$ cat config.mk
export PLATFORM = ihp-sg13g2
export DESIGN_NAME = noc_flit_receiver
export DESIGN_NICKNAME = d
export VERILOG_FILES = /design/src/rtl/noc_flit_receiver.sv
export SDC_FILE = /design/constraint.sdc
export NUM_CORES = 1
export LEC_CHECK = 0
export BUFFER_PORTS_ARGS = -buffer_cell sg13g2_buf_2
export CORE_MARGIN = 25
export CORE_UTILIZATION = 40
export CTS_CLUSTER_DIAMETER = 100
export CTS_CLUSTER_SIZE = 4
export DETAILED_ROUTE_END_ITERATION = 16
export PLACE_DENSITY = 0.67
export SYNTH_ARGS = -nofsm -noshare
export SYNTH_HDL_FRONTEND = slang
export SYNTH_SLANG_ARGS = --single-unit
export TNS_END_PERCENT = 30
$ cat constraint.sdc
create_clock -name noc_clk -period 1.6 [get_ports noc_clk]
set_clock_uncertainty 0.05 [all_clocks]
set_input_delay 0.08 -clock noc_clk [delete_from_list [all_inputs] [get_ports noc_clk]]
set_output_delay 0.08 -clock noc_clk [all_outputs]
set_load 0.02 [all_outputs]
$ cat src/rtl/noc_flit_receiver.sv
// Local-port NoC packet receiver: strips header/tail flits and forwards payload through a 2-entry FIFO.
// Build option: define NOC_RX_DEST_CHECK_EN to reject headers not addressed to (X_ID, Y_ID).
module noc_flit_receiver #(
  parameter int         X_ID      = 0,
  parameter int         Y_ID      = 0,
  parameter int         DATA_W    = 64,
  parameter int         ID_W      = 4,
  parameter int         LEN_W     = 8,
  parameter logic [7:0] HEAD_MARK = 8'hF0,
  parameter logic [7:0] TAIL_MARK = 8'h0F
) (
  input  logic              noc_clk,
  input  logic              noc_rst_n,
  input  logic              in_valid,
  output logic              in_ready,
  input  logic [DATA_W-1:0] in_flit,
  input  logic              in_is_header,
  input  logic              in_is_tail,
  output logic              out_valid,
  input  logic              out_ready,
  output logic [DATA_W-1:0] out_data,
  output logic              out_last,
  output logic              pkt_done,
  output logic [ID_W-1:0]   pkt_src_x,
  output logic [ID_W-1:0]   pkt_src_y,
  output logic [LEN_W-1:0]  pkt_len,
  output logic [15:0]       pkt_count,
  output logic              err_flag,
  output logic [2:0]        err_code,
  input  logic              err_clr
);

  // state   | meaning
  // IDLE    | waiting for a header
  // DATA    | receiving payload of the current packet
  // DISCARD | dropping flits up to and including the next tail
  typedef enum logic [1:0] {S_IDLE, S_DATA, S_DISCARD} state_e;

  localparam logic [2:0] ERR_ORPHAN = 3'd1;
  localparam logic [2:0] ERR_HEAD   = 3'd2;
  localparam logic [2:0] ERR_LEN    = 3'd3;
  localparam logic [2:0] ERR_ABORT  = 3'd4;
  localparam logic [2:0] ERR_DEST   = 3'd5;
  localparam logic [2:0] ERR_TAIL   = 3'd6;

  localparam int MK_LO = DATA_W - 8;
  localparam int SX_LO = MK_LO - ID_W;
  localparam int SY_LO = SX_LO - ID_W;
  localparam int DX_LO = SY_LO - ID_W;
  localparam int DY_LO = DX_LO - ID_W;
  localparam int LN_LO = DY_LO - LEN_W;

  state_e             state_q, state_d;
  logic [LEN_W-1:0]   cnt_q, cnt_d, len_q, len_d;
  logic [ID_W-1:0]    src_x_q, src_x_d, src_y_q, src_y_d;
  logic               pkt_done_q;
  logic [ID_W-1:0]    pkt_src_x_q, pkt_src_y_q;
  logic [LEN_W-1:0]   pkt_len_q;
  logic [15:0]        pkt_count_q;
  logic               err_flag_q, err_flag_d;
  logic [2:0]         err_code_q, err_code_d;
  logic [DATA_W-1:0]  fifo_data_q [2];
  logic [1:0]         fifo_last_q;
  logic               wr_ptr_q, rd_ptr_q;
  logic [1:0]         fifo_cnt_q;

  logic [7:0] mark;
  logic       dest_ok, fifo_full, acc, pop, push, push_last, done, err_hit;
  logic [2:0] err_new;
  logic       unused_bits;

  assign mark      = in_flit[DATA_W-1:MK_LO];
  assign fifo_full = (fifo_cnt_q == 2'd2);
  assign in_ready  = (state_q == S_DATA) ? !fifo_full : 1'b1;
  assign acc       = in_valid && in_ready;
  assign out_valid = (fifo_cnt_q != 2'd0);
  assign pop       = out_valid && out_ready;
  assign out_data  = fifo_data_q[rd_ptr_q];
  assign out_last  = fifo_last_q[rd_ptr_q];

`ifdef NOC_RX_DEST_CHECK_EN
  assign dest_ok = (in_flit[DX_LO +: ID_W] == X_ID[ID_W-1:0]) &&
                   (in_flit[DY_LO +: ID_W] == Y_ID[ID_W-1:0]);
`else
  assign dest_ok = 1'b1;
`endif
  assign unused_bits = ^{in_flit, X_ID[ID_W-1:0], Y_ID[ID_W-1:0]};

  always_comb begin
    state_d   = state_q;
    cnt_d     = cnt_q;
    len_d     = len_q;
    src_x_d   = src_x_q;
    src_y_d   = src_y_q;
    push      = 1'b0;
    push_last = 1'b0;
    done      = 1'b0;
    err_hit   = 1'b0;
    err_new   = 3'd0;
    if (acc) begin
      // A header in DATA aborts the current packet and is then decoded like one in IDLE.
      if (in_is_header && state_q != S_DISCARD) begin
        if (mark != HEAD_MARK) begin
          err_hit = 1'b1;
          err_new = ERR_HEAD;
          state_d = S_DISCARD;
        end else if (!dest_ok) begin
          err_hit = 1'b1;
          err_new = ERR_DEST;
          state_d = S_DISCARD;
        end else begin
          src_x_d = in_flit[SX_LO +: ID_W];
          src_y_d = in_flit[SY_LO +: ID_W];
          len_d   = in_flit[LN_LO +: LEN_W];
          cnt_d   = '0;
          state_d = S_DATA;
        end
        if (state_q == S_DATA) begin
          err_hit = 1'b1;
          err_new = ERR_ABORT;
        end
      end else begin
        case (state_q)
          S_IDLE: begin
            err_hit = 1'b1;
            err_new = ERR_ORPHAN;
          end
          S_DATA: begin
            if (in_is_tail) begin
              state_d = S_IDLE;
              if (mark != TAIL_MARK) begin
                err_hit = 1'b1;
                err_new = ERR_TAIL;
              end else if (cnt_q != len_q) begin
                err_hit = 1'b1;
                err_new = ERR_LEN;
              end else begin
                done = 1'b1;
              end
            end else if (cnt_q < len_q) begin
              push      = 1'b1;
              push_last = (cnt_q + LEN_W'(1) == len_q);
              cnt_d     = cnt_q + LEN_W'(1);
            end else begin
              err_hit = 1'b1;
              err_new = ERR_LEN;
              state_d = S_DISCARD;
            end
          end
          S_DISCARD: if (in_is_tail) state_d = S_IDLE;
          default:   state_d = S_IDLE;
        endcase
      end
    end
  end

  // A new error beats a simultaneous clear; otherwise the first error is held.
  always_comb begin
    err_flag_d = err_flag_q;
    err_code_d = err_code_q;
    if (err_hit) begin
      err_flag_d = 1'b1;
      if (!err_flag_q || err_clr) err_code_d = err_new;
    end else if (err_clr) begin
      err_flag_d = 1'b0;
      err_code_d = 3'd0;
    end
  end

  always_ff @(posedge noc_clk or negedge noc_rst_n) begin
    if (!noc_rst_n) begin
      state_q        <= S_IDLE;
      cnt_q          <= '0;
      len_q          <= '0;
      src_x_q        <= '0;
      src_y_q        <= '0;
      pkt_done_q     <= 1'b0;
      pkt_src_x_q    <= '0;
      pkt_src_y_q    <= '0;
      pkt_len_q      <= '0;
      pkt_count_q    <= '0;
      err_flag_q     <= 1'b0;
      err_code_q     <= 3'd0;
      fifo_data_q[0] <= '0;
      fifo_data_q[1] <= '0;
      fifo_last_q    <= '0;
      wr_ptr_q       <= 1'b0;
      rd_ptr_q       <= 1'b0;
      fifo_cnt_q     <= '0;
    end else begin
      state_q    <= state_d;
      cnt_q      <= cnt_d;
      len_q      <= len_d;
      src_x_q    <= src_x_d;
      src_y_q    <= src_y_d;
      err_flag_q <= err_flag_d;
      err_code_q <= err_code_d;
      pkt_done_q <= done;
      if (done) begin
        pkt_src_x_q <= src_x_q;
        pkt_src_y_q <= src_y_q;
        pkt_len_q   <= len_q;
        if (pkt_count_q != 16'hFFFF) pkt_count_q <= pkt_count_q + 16'd1;
      end
      if (push) begin
        fifo_data_q[wr_ptr_q] <= in_flit;
        fifo_last_q[wr_ptr_q] <= push_last;
        wr_ptr_q              <= ~wr_ptr_q;
      end
      if (pop) rd_ptr_q <= ~rd_ptr_q;
      fifo_cnt_q <= fifo_cnt_q + {1'b0, push} - {1'b0, pop};
    end
  end

  assign pkt_done  = pkt_done_q;
  assign pkt_src_x = pkt_src_x_q;
  assign pkt_src_y = pkt_src_y_q;
  assign pkt_len   = pkt_len_q;
  assign pkt_count = pkt_count_q;
  assign err_flag  = err_flag_q;
  assign err_code  = err_code_q;

endmodule

==> results.md <==
- The flow ran to the end, but the final reports show violations.
- The final reports fail on fanout limit.
- The count of pins over their slew limit is 0.
- STA classifies the critical path startpoint as a flop.
- The slack of the worst reg-to-reg path is 0.01 ns.
- In this run the count of I/O pins placed on the die edge is 175.
- The average wire per cell in the routed design is 30.7 µm.
- The routed design could run at a clock period as short as 1.59 ns.
- The number of endpoints failing setup at the final stage is 0.
- The path category of the worst min-delay check is input port to asynchronous set/reset pin.
- The clock slew at the register clock pins of the worst setup and hold paths is 0.03 ns.
- Wires add up to 33600 µm.
- The number of diodes added for antenna fixing is 0.
- For this block, wires on Metal2 add up to 17000 µm.
- For this run, the leading register cell type out of synthesis is sg13g2_dfrbpq_1.
- The final worst-path cycle share is 0.991.
- The synthesized design contains 197 register bits.
- The buffer depth of the longest clock path is 3.
- Summed over all nets, wire length on Metal3 after detailed routing comes to 16200 µm.
- The mapped netlist covers 0.0164 mm².
- In the final timing run, aggregate negative setup slack is 0 ns.
- For this design the static power due to leakage is 1.34 µW.
- The count of clock tree sinks is 197.
- The die extent in x is 253 µm.
- The floorplan step set the die height to 253 µm.
- Of the post-synthesis cell area, the dominant cell type holds 0.587.
- In this run the standard cell core region covers 0.0405 mm².
- The initial antenna violation count is 0.
- The net count after synthesis is 751.
- The clock buffer count from CTS is 49.
- The routed length on Metal4 is 302 µm.
- Of the synthesized area, sequential elements account for 0.587.
- The clock latency at the later pin of the worst-skew pair is 0.39 ns.
- The placed instances occupy a cell area of 0.0189 mm².
- Once layout is complete, the utilization of the core stands at 0.548.
- The ratio of cells with drive above 1 in the final layout is 0.287.
- Data on the critical path is required at its endpoint by 1.82 ns.
- The worst vdd rail ir drop is 13.0 mV.
- The largest net degree at the start of global routing is 17.
- The well-tap cell count is 0.
- The first global-routing pass estimated 50700 µm of wire.
- Once layout is done, the placed cells without fillers occupy 0.0222 mm².
- Setup repair after global routing could not meet its margin everywhere.
- The area growth from synthesis to layout is 34.9%.
- The count of max-cap constraint violations is 0.
- The number of max-fanout violations in the final report came to 1.
- Yosys attributes the largest share of cell area to sg13g2_dfrbpq_1 (59%), sg13g2_mux2_1 (26%), sg13g2_xnor2_1 (1.9%).
- The floorplan step defined a die boundary enclosing 0.0639 mm².
- Once routing completed, OpenROAD measured the worst setup slack at 0.0141 ns.
- The initial core utilization is 0.406.
- Power spread over the standard cell area amounts to 567 mW/mm².
- Along the worst path, the maximum fanout reaches 6.
- The clock tree from TritonCTS is done.
- In the global route stage, overall resource usage came out at 0.0684.
- The worst-margin pin slew is 0.250 ns.
- The number of hold-slack violations in the final timing report was 0.
- The detail route stage leaves a number of antenna-violating nets equal to 0.
- In this run the clock root is driven by a sg13g2_buf_8.
- The critical path is of the flop to flop type.
- The number of global-route vias before repair was 7131.
- Overall power consumption after layout is estimated at 12600 µW.
- The iteration-0 DRC count of the detailed router is 246.
- Dividing the synthesized area by the synthesized cell count gives 24.2 µm².
- Measured against its own limit, the worst slew margin works out to 0.900.
- STA puts the critical path data arrival time at 1.80 ns.
- In the final design database the tool counted 1161 nets.
- The minimum setup slack after placement is -0.117 ns.
- After detailed routing, the number of vias per cell comes to 5.81.
- The post-synthesis cell type with the largest combined area is sg13g2_dfrbpq_1.
- The element type at the critical path end is a flop.
- The number of H-tree levels is 5.
- The pre-antenna-repair detailed-routing pass consisted of 4 iterations.
- The number of remaining DRC errors is 0.
- The yosys synthesis warning count is 1.
- Summing over every cut layer, the via total after detailed routing is 6346.
- The final weighted congestion in routability-driven placement is 0.543.
- The number of input and output port buffers inserted is 174.
- The total half-perimeter wirelength after legalization and detailed placement is 24700 µm.
- The floorplan has 53 rows.
- The number of different library cells used by synthesis comes to 34.
- For this run the aggregate overflow at the end of global routing stands at 0.
- The count of mapped cells out of synthesis is 680.
- The cell count of the worst reg-to-reg path is 10.
- The maximum clock frequency is 631 MHz.
## layout by cell type, fill, tap and decap left out, types with 7 or more instances in the layout
master                  n
sg13g2_buf_8           53
sg13g2_nand4_1         12
sg13g2_dfrbpq_2         8
sg13g2_dfrbpq_1       189
sg13g2_xnor2_1         21
sg13g2_nor4_1           7
sg13g2_nor2b_1          7
sg13g2_nor3_1          12
sg13g2_nand2b_1        12
sg13g2_nand2_1         19
sg13g2_o21ai_1         11
sg13g2_buf_4           12
sg13g2_buf_2          197
sg13g2_nor2_1          17
sg13g2_nand3_1         13
sg13g2_buf_16          24
sg13g2_dlygate4sd3_1   70
sg13g2_a21oi_1          8
sg13g2_buf_1           91
sg13g2_mux2_1         235
sg13g2_inv_1           24
## state kept, by name, indices dropped and copies added (netlist names), 2 cells and up
name         flops
pkt_count       16
fifo_cnt_q       2
pkt_src_y        4
src_y_q          4
state_q          2
pkt_len          8
src_x_q          4
cnt_q            8
len_q            8
err_code         3
pkt_src_x        4
fifo_last_q      2
fifo_data_q    128
## path summary, 6_finish.rpt
path                         startpoint         endpoint
max                            len_q[2]  fifo_data_q[60]
min                           noc_rst_n     pkt_count[1]
max reg2reg                    len_q[2]  fifo_data_q[60]
min reg2reg                pkt_count[3]     pkt_count[3]
max in group asynchronous     noc_rst_n  fifo_data_q[96]
min in group noc_clk        in_flit[61]      err_code[1]
## per-stage QoR
| step | cells | hold WS, ns |
|---|---|---|
| detailed placement | 947 | 0.228 |
| CTS | 1073 | 0.0196 |
| floorplan | 680 | 0.127 |
| global route | 1093 | 0.00252 |
| finish | 1093 | 0.0469 |
| global placement | 947 | 0.227 |
## where the power goes
group / switching (µW) / internal [µW]
clock: 1500 / 2980
sequential: 71.9 / 6780
combinational: 549 / 700
## metal layers
layer   vias to the layer above  global-route usage  share of wire
Metal3                       44               0.119           0.48
Metal2                     2914               0.158           0.51
Metal5                        -                   0              0
Metal4                        0                   0         0.0090
Metal1                     3388                   -              -
## final cells by class
cell class | count | area, µm²
clock inverters | 5 | 27.2
flip-flops and latches | 197 | 9670
fillers | 2055 | 18300
repair buffers | 398 | 4600
inverters | 21 | 118
clock buffers | 49 | 1500
multi-input cells | 423 | 6260
## cells in the mapped netlist (11+ instances only)
cell type,count
sg13g2_buf_1,16
sg13g2_buf_2,11
sg13g2_dfrbpq_1,197
sg13g2_inv_1,20
sg13g2_mux2_1,235
sg13g2_nand2_1,20
sg13g2_nand2b_1,15
sg13g2_nand3_1,13
sg13g2_nand4_1,12
sg13g2_nor2_1,18
sg13g2_nor3_1,14
sg13g2_o21ai_1,11
sg13g2_xnor2_1,21
## cells by family after synthesis
logic type      Yosys count  synth area share
buf+inv                  60            0.0352
mux                     237             0.262
compound gates           30            0.0186
flops                   197             0.587
xor+xnor                 27            0.0238
simple gates            129            0.0732
## critical path, cell delays in order (launching register included)
cell and delay, ns:
sg13g2_dfrbpq_2 0.19, sg13g2_nand2b_2 0.12, sg13g2_buf_1 0.09, sg13g2_and4_1 0.08, sg13g2_a22oi_1 0.12, sg13g2_o21ai_1 0.14
sg13g2_nor2_2 0.09, sg13g2_and2_2 0.15, sg13g2_buf_2 0.17, sg13g2_buf_8 0.12, sg13g2_mux2_1 0.15
## timing repair
action,CTS,global route
hold buffers,69,1
setup buffers,3,19
endpoints found under the hold margin,151,1
pin swaps,6,11
setup endpoints to repair,142,218
gates resized for setup,2,48
Note: power is estimated with default switching activity, not from simulation.
